`config.mk`:
```
export PLATFORM = ihp-sg13g2
export DESIGN_NAME = fpu_subtractor_seq
export DESIGN_NICKNAME = d
export VERILOG_FILES = /design/src/rtl/fpu_pkg.sv /design/src/rtl/fpu_special_detect.sv /design/src/rtl/fpu_subtractor_seq.sv
export SDC_FILE = /design/constraint.sdc
export NUM_CORES = 1
export LEC_CHECK = 0
export BUFFER_PORTS_ARGS = -buffer_cell sg13g2_buf_2
export CAP_MARGIN = 20
export CORE_MARGIN = 22
export CORE_UTILIZATION = 60
export DETAILED_ROUTE_END_ITERATION = 7
export GPL_TIMING_DRIVEN = 1
export HOLD_SLACK_MARGIN = 0.03
export PLACE_DENSITY = 0.9
export SYNTH_ARGS = -nofsm -noshare
export SYNTH_HDL_FRONTEND = slang
export SYNTH_HIERARCHICAL = 1
export SYNTH_SLANG_ARGS = --single-unit
```
`constraint.sdc`:
```
create_clock -name clk -period 2.3 [get_ports clk]
set_input_delay 0.23 -clock clk [delete_from_list [all_inputs] [get_ports clk]]
set_output_delay 0.23 -clock clk [all_outputs]
set_load 0.03 [all_outputs]
```
`src/rtl/fpu_pkg.sv`:
```
// Shared types, constants and the result packer for the sequential single-precision subtractor.
package fpu_pkg;

  localparam int EXP_W  = 8;
  localparam int MANT_W = 24;
  localparam int RES_W  = 25;
  localparam int DIFF_W = 5;

  localparam logic [DIFF_W-1:0] DIFF_SAT = 5'd25;
  localparam logic [31:0]       QNAN     = 32'h7FC00000;
  localparam logic [EXP_W-1:0]  EXP_MAX  = 8'hFF;

  typedef enum logic [2:0] {IDLE, ALIGN, ADD, NORM, DONE} state_t;

  typedef struct packed {
    logic zero;
    logic denorm;
    logic normal;
    logic inf;
    logic nan;
  } fclass_t;

  // A mantissa that never regained its hidden bit can only sit at exp 1, so it encodes as exp 0.
  function automatic logic [31:0] fp_pack(input logic s, input logic [EXP_W-1:0] e,
                                          input logic [MANT_W-1:0] m);
    logic [31:0] r;
    if (m == '0)             r = 32'h0000_0000;
    else if (e == EXP_MAX)   r = {s, EXP_MAX, 23'd0};
    else if (!m[MANT_W-1])   r = {s, 8'h00, m[22:0]};
    else                     r = {s, e, m[22:0]};
    return r;
  endfunction

endpackage

```
`src/rtl/fpu_special_detect.sv`:
```
// Combinational classifier of an IEEE-754 single magnitude (sign is handled by the caller).
module fpu_special_detect
  import fpu_pkg::*;
(
  input  logic [30:0] mag_i,
  output fclass_t     cls_o
);

  logic exp_zero;
  logic exp_max;
  logic frac_zero;

  assign exp_zero  = (mag_i[30:23] == 8'h00);
  assign exp_max   = (mag_i[30:23] == EXP_MAX);
  assign frac_zero = (mag_i[22:0] == 23'd0);

  always_comb begin
    cls_o.zero   = exp_zero & frac_zero;
    cls_o.denorm = exp_zero & ~frac_zero;
    cls_o.normal = ~exp_zero & ~exp_max;
    cls_o.inf    = exp_max & frac_zero;
    cls_o.nan    = exp_max & ~frac_zero;
  end

endmodule

```
`src/rtl/fpu_subtractor_seq.sv`:
```
// Multi-cycle single-precision a - b: bit-serial alignment, one add cycle, bit-serial normalisation.
// Truncating rounding; one operation in flight, result held in DONE until out_ready.
module fpu_subtractor_seq
  import fpu_pkg::*;
(
  input  logic        clk,
  input  logic        rst_n,
  input  logic        in_valid,
  output logic        in_ready,
  input  logic [31:0] a,
  input  logic [31:0] b,
  output logic        out_valid,
  input  logic        out_ready,
  output logic [31:0] out
);

  state_t              state_q, state_d;
  logic                sx_q, sx_d, sy_q, sy_d, rs_q, rs_d;
  logic [EXP_W-1:0]    ex_q, ex_d, ey_q, ey_d, er_q, er_d;
  logic [MANT_W-1:0]   mx_q, mx_d, my_q, my_d;
  logic [RES_W-1:0]    mr_q, mr_d;
  logic [DIFF_W-1:0]   diff_q, diff_d;
  logic                ord_q, ord_d, spec_q, spec_d;
  logic [31:0]         out_q, out_d;

  fclass_t             ca, cb;
  logic [EXP_W-1:0]    ea, eb, ediff;
  logic                spec_hit;
  logic [31:0]         spec_res;

  fpu_special_detect u_det_a (.mag_i(a[30:0]), .cls_o(ca));
  fpu_special_detect u_det_b (.mag_i(b[30:0]), .cls_o(cb));

  assign ea = (ca.zero | ca.denorm) ? 8'd1 : a[30:23];
  assign eb = (cb.zero | cb.denorm) ? 8'd1 : b[30:23];

  // Subtrahend sign is flipped, so two infinities of equal stored sign cancel into NaN.
  assign spec_hit = ca.nan | cb.nan | ca.inf | cb.inf;
  assign spec_res = (ca.nan | cb.nan | (ca.inf & cb.inf & (a[31] == b[31]))) ? QNAN :
                    ca.inf ? {a[31], EXP_MAX, 23'd0} : {~b[31], EXP_MAX, 23'd0};

  assign ediff = (ex_q >= ey_q) ? ex_q - ey_q : ey_q - ex_q;

  assign in_ready  = (state_q == IDLE);
  assign out_valid = (state_q == DONE);
  assign out       = out_q;

  always_comb begin
    state_d = state_q;
    sx_d = sx_q;  sy_d = sy_q;  rs_d = rs_q;
    ex_d = ex_q;  ey_d = ey_q;  er_d = er_q;
    mx_d = mx_q;  my_d = my_q;  mr_d = mr_q;
    diff_d = diff_q;  ord_d = ord_q;  spec_d = spec_q;  out_d = out_q;
    case (state_q)
      IDLE: if (in_valid) begin
        sx_d = a[31];   ex_d = ea;  mx_d = {ca.normal, a[22:0]};
        sy_d = ~b[31];  ey_d = eb;  my_d = {cb.normal, b[22:0]};
        spec_d = spec_hit;
        out_d  = spec_res;
        ord_d  = 1'b0;
        state_d = ALIGN;
      end
      ALIGN: begin
        if (spec_q) begin
          state_d = DONE;
        end else if (!ord_q) begin
          // First cycle orders the operands so x always carries the larger exponent.
          if (ex_q < ey_q) begin
            sx_d = sy_q;  ex_d = ey_q;  mx_d = my_q;
            sy_d = sx_q;  ey_d = ex_q;  my_d = mx_q;
          end
          diff_d = (ediff > {3'b000, DIFF_SAT}) ? DIFF_SAT : ediff[DIFF_W-1:0];
          ord_d  = 1'b1;
        end else if (diff_q != '0) begin
          my_d   = my_q >> 1;
          diff_d = diff_q - 1'b1;
        end else begin
          state_d = ADD;
        end
      end
      ADD: begin
        er_d = ex_q;
        if (sx_q == sy_q) begin
          mr_d = {1'b0, mx_q} + {1'b0, my_q};
          rs_d = sx_q;
        end else if (mx_q >= my_q) begin
          mr_d = {1'b0, mx_q} - {1'b0, my_q};
          rs_d = sx_q;
        end else begin
          mr_d = {1'b0, my_q} - {1'b0, mx_q};
          rs_d = sy_q;
        end
        state_d = NORM;
      end
      NORM: begin
        if (mr_q[RES_W-1]) begin
          out_d   = fp_pack(rs_q, er_q + 8'd1, mr_q[RES_W-1:1]);
          state_d = DONE;
        end else if (!mr_q[MANT_W-1] && (er_q > 8'd1) && (mr_q != '0)) begin
          mr_d = {mr_q[RES_W-2:0], 1'b0};
          er_d = er_q - 8'd1;
        end else begin
          out_d   = fp_pack(rs_q, er_q, mr_q[MANT_W-1:0]);
          state_d = DONE;
        end
      end
      DONE: if (out_ready) begin
        out_d   = 32'h0000_0000;
        state_d = IDLE;
      end
      default: state_d = IDLE;
    endcase
  end

  always_ff @(posedge clk or negedge rst_n) begin
    if (!rst_n) begin
      state_q <= IDLE;
      sx_q <= 1'b0;  sy_q <= 1'b0;  rs_q <= 1'b0;
      ex_q <= '0;    ey_q <= '0;    er_q <= '0;
      mx_q <= '0;    my_q <= '0;    mr_q <= '0;
      diff_q <= '0;  ord_q <= 1'b0; spec_q <= 1'b0;
      out_q <= 32'h0000_0000;
    end else begin
      state_q <= state_d;
      sx_q <= sx_d;  sy_q <= sy_d;  rs_q <= rs_d;
      ex_q <= ex_d;  ey_q <= ey_d;  er_q <= er_d;
      mx_q <= mx_d;  my_q <= my_d;  mr_q <= mr_d;
      diff_q <= diff_d;  ord_q <= ord_d;  spec_q <= spec_d;
      out_q <= out_d;
    end
  end

endmodule

```
# ---- Word level (Yosys, flattened, before mapping)
# Cells that the tools add are included.
dict set report op_classes {
  n_reduce_logical 23
  addsub 8
  n_lt_le_gt_ge 5
  bitwise 26
  n_eq_ne 23
  n_mux 70
}
# operator count
set op_table {}
lappend op_table {{32-bit two-way mux} 8}
lappend op_table {{24-bit two-way mux} 9}
lappend op_table {{8-bit two-way mux} 13}
lappend op_table {{25-bit two-way mux} 4}
lappend op_table {{24-bit one-hot mux with 2 select lines} 2}
lappend op_table {{32-bit one-hot mux with 3 select lines} 1}
lappend op_table {{31-bit two-way mux} 3}
lappend op_table {{25-bit one-hot mux with 2 select lines} 1}
lappend op_table {{24-bit by 24-bit subtractor with 25-bit output} 2}
lappend op_table {{24-bit logical NOT} 2}
lappend op_table {{8-bit one-hot mux with 2 select lines} 3}
lappend op_table {{23-bit logical NOT} 2}
lappend op_table {{8-bit == test (second input constant)} 4}
lappend op_table {{24-bit by 24-bit adder with 25-bit output} 1}
lappend op_table {{25-bit nonzero test} 1}
lappend op_table {{24-bit greater-or-equal comparator} 1}
lappend op_table {{3-bit two-way mux} 7}
lappend op_table {{8-bit logical NOT} 2}
lappend op_table {{8-bit subtractor} 2}
lappend op_table {{5-bit two-way mux} 3}
lappend op_table {{3-bit != test (second input constant)} 5}
lappend op_table {{3-bit one-hot mux with 5 select lines} 1}
lappend op_table {{5-bit AND reduction} 3}
lappend op_table {{1-bit AND} 12}
lappend op_table {{26 further kinds} 63}
dict set report totals {
  ff_bits 142
  wordCells 170
}

# ---- Depth between registers and ports, before layout
# Gate-level depths: netlist of run 1.
dict set report logic_depth {
  depth_word 8
  mapped_depth 19
  ltp_nobuf 12
}

# ---- By module
# Netlist of run 1, hierarchy kept.
# module cells_each instances area_each_um2 seq_area_each_um2
set by_module_without_submodules {}
lappend by_module_without_submodules {fpu_subtractor_seq 1827 1 23350.7 6956.4}
lappend by_module_without_submodules {fpu_special_detect 21 2 243.1 0.0}

# ---- Worst setup path before layout of run 1
# No wires, ideal clock.
dict set report synth_timing {
  kind {reg-to-reg}
  startpoint {reg mx_q[0]}
  endpoint {reg mr_q[2]}
  setup_time_ns 0.124
  stages_incl_launch_ff 17
  arrival_time_ns 1.983
  path_slack_ns 0.194
  path_cell_list {dfrbpq_1 -> nand2b_2 -> buf_8 -> a221oi_1 -> or3_1 -> buf_2 -> nand2_2 -> a221oi_1 -> a21oi_2 -> o21ai_1 -> buf_8 -> nand2_2 -> buf_8 -> mux2_1 -> a22oi_1 -> and4_1 -> or4_1}
}
dict set report synth_via {
  elab_chain_cells 4
  elab_cells_between_ends 7
  cone_classes {add/sub (3); order compare (1); mux (3)}
}
# item line
set synth_lines {}
lappend synth_lines {{from (decl)} fpu_subtractor_seq.sv:20} ;# logic [MANT_W-1:0] mx_q, mx_d, my_q, my_d;
lappend synth_lines {{from (signal assigned)} fpu_subtractor_seq.sv:127} ;# mx_q <= mx_d; my_q <= my_d; mr_q <= mr_d;
lappend synth_lines {{24-bit by 24-bit subtractor with 25-bit output (tied with other cells)} fpu_subtractor_seq.sv:90} ;# mr_d = {1'b0, my_q} - {1'b0, mx_q};
lappend synth_lines {{25-bit two-way mux} fpu_subtractor_seq.sv:86} ;# end else if (mx_q >= my_q) begin
lappend synth_lines {{25-bit two-way mux (*)} fpu_subtractor_seq.sv:83} ;# if (sx_q == sy_q) begin
lappend synth_lines {{25-bit one-hot mux with 2 select lines (*)} fpu_subtractor_seq.sv:54} ;# case (state_q)
lappend synth_lines {{to (signal assigned)} fpu_subtractor_seq.sv:127}
lappend synth_lines {{to (decl)} fpu_subtractor_seq.sv:21} ;# logic [RES_W-1:0] mr_q, mr_d;
# Mark *: on every way between the ends. The rest lies on a longest branch, timed or not.
# A chain may end at the register's enable or synchronous reset.

# ---- Worst setup path in the final report of run 1
dict set report layout_timing {
  startpoint {reg my_q[13]}
  endpoint {reg mr_q[10]}
}
dict set report layout_via {
  elab_chain_cells 4
}
# item line
set layout_lines {}
lappend layout_lines {{from (decl)} fpu_subtractor_seq.sv:20}
lappend layout_lines {{from (signal assigned)} fpu_subtractor_seq.sv:127}
lappend layout_lines {{24-bit greater-or-equal comparator} fpu_subtractor_seq.sv:86}
lappend layout_lines {{25-bit two-way mux} fpu_subtractor_seq.sv:86}
lappend layout_lines {{25-bit two-way mux} fpu_subtractor_seq.sv:83}
lappend layout_lines {{25-bit one-hot mux with 2 select lines} fpu_subtractor_seq.sv:54}
# No other way between the ends.

==> run_results.csv, run 1 <==
group,metric,value,unit
setup_path,endpoint,"mr_q[10]",
layout,finalInstanceArea,0.0261,mm^2
outcome,violations,"max-fanout violations",
clock_tree,postCtsHoldBufs,0,
logic_synthesis,syn-cell-area,0.0238,mm^2
sta,timing.final.ws_setup,15.6,ps
logic_synthesis,synth.area.top_cells,"dfrbpq_1 29%, o21ai_1 10%, a21oi_1 6.7%, nand2_1 6.3%, mux2_1 4.6%",
detailed_routing,wl_metal2,26200,um
layout,antenna_cells,0,
logic_synthesis,syn-num-nets,1937,
global_routing,gr-usage-all-layers,0.130,
place,dpl.hpwl,46100,um
floorplan,nWellTaps,0,
detailed_routing,wire_per_inst,29.2,um
logic_synthesis,netlist_instances,1869,
setup_path,reg2reg_depth,15,
global_routing,grt_pass1_wl,91700,um
setup_path,crit_required,2520,ps
clock_tree,cts_max_level,5,
clock_tree,path_clk_slew,40,ps
sta,worst_slew_pin_slew,393,ps
floorplan,fp.dieH,243,um
floorplan,placementRows,52,
detailed_routing,dr_wl_metal3,26200,um
clock_tree,cts_sinks,142,
run,maxCapViolations,0,
sta,relSlewSlack,0.843,
global_routing,grt_overflow,0,
detailed_routing,final_antenna_net_count,0,
sta,holdWs,77.2,ps
setup_path,endpoint_kind,"flop",
detailed_routing,viasPerCell,7.32,
detailed_routing,route.detailed.drc,0,
clock_tree,clock_path_buffers,3,
logic_synthesis,synth_seq_cells,142,
global_routing,grt_max_degree,17,
setup_path,r2r_start,"my_q[13]",
place,dp_slack,52.7,ps
floorplan,start_util,0.609,
setup_path,r2r_slack,20,ps
setup_path,cp_max_fo,4,
setup_path,startpoint_type,"flop",
setup_path,crit_type,"flop to flop",
setup_path,crit_path_start,"my_q[13]",
floorplan,ioPinCount,102,
place,gp_congestion,0.594,
sta,fin_crit_sh,0.993,
clock_tree,cts_root_buf,"buf_8",
detailed_routing,drtPass1Iterations,5,
detailed_routing,via_count,15100,
logic_synthesis,synth_warnings,5,
layout,nets,2118,
layout,drive_gt1_frac,0.113,
clock_tree,cts_buffers,49,
sta,hold_violations,0,
logic_synthesis,synth_top_area_cell,"dfrbpq_1",
place,port_buffers,101,
sta,setup_viol,0,
logic_synthesis,avgSynthCellArea,12.8,um^2
setup_path,cp.arrival,2510,ps
place,place_area,0.0242,mm^2
sta,finClkSkew,14.1,ps
sta,drv_fanout,1,
detailed_routing,drt_iter0_drc,1509,
sta,report.final.slew_viol_count,0,
floorplan,fp.coreArea,0.0392,mm^2
global_routing,first_global_vias,13700,
worst_hold_path,hold_class,"primary input to flop",
logic_synthesis,synth_top_area_frac,0.292,
logic_synthesis,synth.yosys.seq_area_share,0.292,
logic_synthesis,synth_cell_types,42,
global_routing,antenna_found_initial,0,
clock_tree,cts_tree,"done",
layout,fill_cells,1903,
detailed_routing,wl_metal4,7390,um
floorplan,design.die.area,0.0592,mm^2
clock_tree,clk_latency,380,ps
sta,min_period,2280,ps
floorplan,die_w,243,um
setup_path,reg2reg_to,"mr_q[10]",
detailed_routing,wl,60100,um
layout,syn2layout_area_growth,9.29,%
outcome,status,"finished with violations",
sta,fmax,0.438,GHz
routing by layer:
metal / global-route usage / part of all wire / up-vias
Metal1: - / - / 6955
Metal2: 0.320 / 0.44 / 6893
Metal3: 0.203 / 0.44 / 1190
Metal4: 0.0124 / 0.12 / 46
Metal5: 0 / 0.0050 / -
cell type report:
cell class	instances	area (um^2)	share of cell area
Timing Repair Buffer	377	3100	0.119
Sequential cell	142	6960	0.267
Inverter	64	359	0.0138
Multi-Input combinational cell	1416	14100	0.540
Clock buffer	49	1500	0.0577
Clock inverter	14	76.2	0.00292
state kept, by name, indices dropped and copies added, names as in the netlist:
name	flops
state_q	3
diff_q	5
mx_q	24
mr_q	25
my_q	24
rs_q	1
ey_q	8
sy_q	1
er_q	8
ord_q	1
ex_q	8
spec_q	1
out	32
sx_q	1
stage by stage:
stage	instances	utilization	TNS, ps
2_1_floorplan	1869	-	0
3_3_place_gp	1982	0.619	0
3_5_place_dp	1982	0.619	0
4_1_cts	2045	0.659	0
5_1_grt	2062	0.665	-454
6_report	2062	0.665	0
critical path, cell delays in order, from the launching register on:
cell and delay, ps:
dfrbpq_1 210, xor2_1 220, nor4_2 100, o21ai_1 60
nand3_1 190, a221oi_1 220, buf_2 150, a21oi_2 60
o21ai_1 110, buf_2 130, buf_1 120, a22oi_1 70
o21ai_1 160, a22oi_1 100, xnor2_1 110, o21ai_1 130
synthesized netlist by cell type (all sizes together):
cell type    count
o21ai          265
a22oi           65
nand2b          42
inv             64
dlygate4sd2      1
or2             21
dfrbpq         142
nor2           137
a21oi          177
nand3           59
nor3            55
or4              5
a21o            48
nor2b           49
xnor2           33
nand3b          12
nand2          212
or3             12
xor2            19
buf            246
nor4            33
and2            32
mux2            63
and3            12
and4             9
a221oi          36
nand4           20
timing repair:
item | 4_1_cts | 5_1_grt
setup endpoints to repair | 0 | 52
gates resized for setup | 0 | 33
setup buffers | 0 | 17
how the worst min path moves through the flow:
stage              start  slack (ps)        end  depth (start not counted)
4_1_cts             a[4]          60    mx_q[4]                          3
6_report            a[4]          80    mx_q[4]                          3
2_1_floorplan  diff_q[4]         270  diff_q[4]                          2
3_5_place_dp     out[13]         280    out[13]                          2
3_3_place_gp     out[15]         270    out[15]                          2
5_1_grt            a[31]          70       sx_q                          3
logic make-up after synthesis:
group / synth area share
AO/OA/AOI/OAI: 0.246
multiplexers: 0.0481
flip-flops: 0.292
AND/OR/NAND/NOR: 0.262
XOR/XNOR: 0.0317
buffers and inverters: 0.120
cells in the final DEF, fill, tap and decap left out, drive strengths merged, types with 20 or more instances in the layout:
cell type,instances
nor2,137
nor4,33
o21ai,265
or2,21
a22oi,65
buf,426
nand3,59
nand4,20
nor3,55
mux2,63
xnor2,33
inv,78
and2,32
dfrbpq,142
a221oi,36
a21o,48
a21oi,177
nand2,212
nor2b,49
nand2b,42
Power of run 1 is left out: the tool's default activity adds up to more than one toggle a clock period on the data nets, which glitch-free logic cannot reach.
==> run 2, diff against run 1 <==
--- a/config.mk
+++ b/config.mk
@@ -8,11 +8,12 @@
 export BUFFER_PORTS_ARGS = -buffer_cell sg13g2_buf_2
 export CAP_MARGIN = 20
 export CORE_MARGIN = 22
-export CORE_UTILIZATION = 60
+export CORE_UTILIZATION = 55
 export DETAILED_ROUTE_END_ITERATION = 7
 export GPL_TIMING_DRIVEN = 1
-export HOLD_SLACK_MARGIN = 0.03
-export PLACE_DENSITY = 0.9
+export HOLD_SLACK_MARGIN = 0.1
+export PLACE_DENSITY = 0.84
+export RECOVER_POWER = 25
 export SYNTH_ARGS = -nofsm -noshare
 export SYNTH_HDL_FRONTEND = slang
 export SYNTH_HIERARCHICAL = 1
==> run_results.csv, run 2 (synthesized netlist as in run 1, its figures left out) <==
group,metric,value,unit
layout,syn2layout_area_growth,11.5,%
detailed_routing,final_antenna_net_count,0,
floorplan,placementRows,54,
floorplan,nWellTaps,0,
sta,relSlewSlack,0.769,
place,port_buffers,101,
detailed_routing,route.detailed.drc,0,
sta,setup_viol,0,
floorplan,start_util,0.562,
clock_tree,clk_latency,380,ps
clock_tree,cts_root_buf,"buf_8",
floorplan,fp.coreArea,0.0424,mm^2
sta,grt_setup_unrepaired,"true",
setup_path,endpoint_kind,"flop",
clock_tree,cts_sinks,142,
global_routing,antenna_found_initial,0,
floorplan,fp.dieH,252,um
global_routing,grt_overflow,0,
place,dp_cells,1982,
place,gp_congestion,0.612,
setup_path,cp.arrival,2500,ps
detailed_routing,wire_per_inst,28.0,um
detailed_routing,drtPass1Iterations,5,
layout,mostFrequentLayoutCells,"265 x o21ai_1, 265 x buf_1, 206 x nand2_1",
detailed_routing,drt_iter0_drc,1224,
setup_path,startpoint_type,"flop",
clock_tree,path_clk_slew,40,ps
setup_path,crit_required,2550,ps
worst_hold_path,hold_class,"primary input to flop",
sta,finClkSkew,19.9,ps
run,maxCapViolations,0,
layout,largest_reg_flops,32,
place,dpl.hpwl,45600,um
sta,timing.final.ws_setup,43.4,ps
detailed_routing,wl,58900,um
sta,fmax,0.443,GHz
sta,report.final.slew_viol_count,0,
global_routing,first_global_vias,13700,
setup_path,crit_type,"flop to flop",
sta,hold_violations,0,
sta,fin_crit_sh,0.981,
clock_tree,cts_max_level,5,
layout,antenna_cells,0,
floorplan,design.die.area,0.0636,mm^2
floorplan,ioPinCount,102,
setup_path,cp_max_fo,8,
layout,fin_cells,2103,
global_routing,gr-usage-all-layers,0.116,
layout,drive_gt1_frac,0.108,
global_routing,grt_pass1_wl,89300,um
floorplan,die_w,252,um
outcome,status,"finished with violations",
place,dp_slack,-3.54,ps
layout,nets,2159,
detailed_routing,via_count,14700,
outcome,violations,"max-fanout violations",
global_routing,grt_max_degree,17,
layout,fill_cells,2189,
sta,min_period,2260,ps
sta,worst_slew_pin_slew,578,ps
clock_tree,cts_buffers,49,
clock_tree,cts_tree,"done",
sta,drv_fanout,1,
clock_tree,clock_path_buffers,3,
detailed_routing,viasPerCell,6.99,
[run 2: cell count changes in the layout (fill, tap and decap cells not counted), moves of 2 or more]
cell / before / now
dfrbpq_2: 2 / 12
inv_1: 74 / 72
dfrbpq_1: 140 / 130
buf_8: 38 / 36
buf_1: 233 / 265
nor2_1: 132 / 130
buf_2: 134 / 116
inv_2: 3 / 5
nor2_2: 5 / 7
dlygate4sd3_1: 0 / 29
[run 2: layer usage]
metal,vias up,routed length [um],share of wire,track usage
Metal5,-,427,0.0072,0.00177
Metal1,7024,-,-,-
Metal3,930,26600,0.45,0.190
Metal2,6691,26300,0.45,0.270
Metal4,51,5630,0.096,0.0109
[run 2: per-stage QoR]
stage           util  hold slack [ps]  instance area, um^2  setup TNS [ps]
2_1_floorplan      -              265                23800               0
3_3_place_gp   0.571              274                24200               0
3_5_place_dp   0.571              276                24200           -3.54
4_1_cts        0.613              102                26000               0
5_1_grt        0.627             99.4                26600            -204
6_report       0.627              126                26600               0
[run 2: area by class of cell]
class / count / area (um^2) / area share
multi-input combinational: 1416 / 14100 / 0.529
sequential: 142 / 6980 / 0.262
timing repair buffer: 418 / 3590 / 0.135
clock buffer: 49 / 1500 / 0.0566
inverter: 64 / 363 / 0.0136
clock inverter: 14 / 76.2 / 0.00287
[run 2: worst max-delay path: stages, from the launching register on]
cell      delay (ps)
dfrbpq_1         250
buf_1            210
nand3b_1         160
and3_1           150
nor3_1           170
nor3_2            90
a221oi_1         190
o21ai_1          120
a21o_1           180
or3_1            160
a21oi_1           80
or2_1            110
xor2_1           190
o21ai_1           80
[run 2: timing repair]
| item | in CTS | in global routing |
|---|---|---|
| hold buffers | 13 | 16 |
| gates cloned | 0 | 0 |
| gates resized for setup | 0 | 45 |
| endpoints found under the hold margin | 13 | 16 |
| setup buffers | 1 | 28 |
| endpoints found under the setup margin | 1 | 72 |
| pin swaps | 1 | 31 |
[run 2: final timing paths]
path,start,endpoint,cells after the start,slack [ps]
worst max-delay path,mx_q[1],mr_q[8],13,40
max in group asynchronous,rst_n,out[17],5,1010
min in group asynchronous,rst_n,state_q[1],2,570
worst max register to register,mx_q[1],mr_q[8],13,40
worst min register to register,out[17],out[17],2,280
worst min-delay path,a[10],mx_q[10],5,130
Power of run 2 is left out for the same reason.
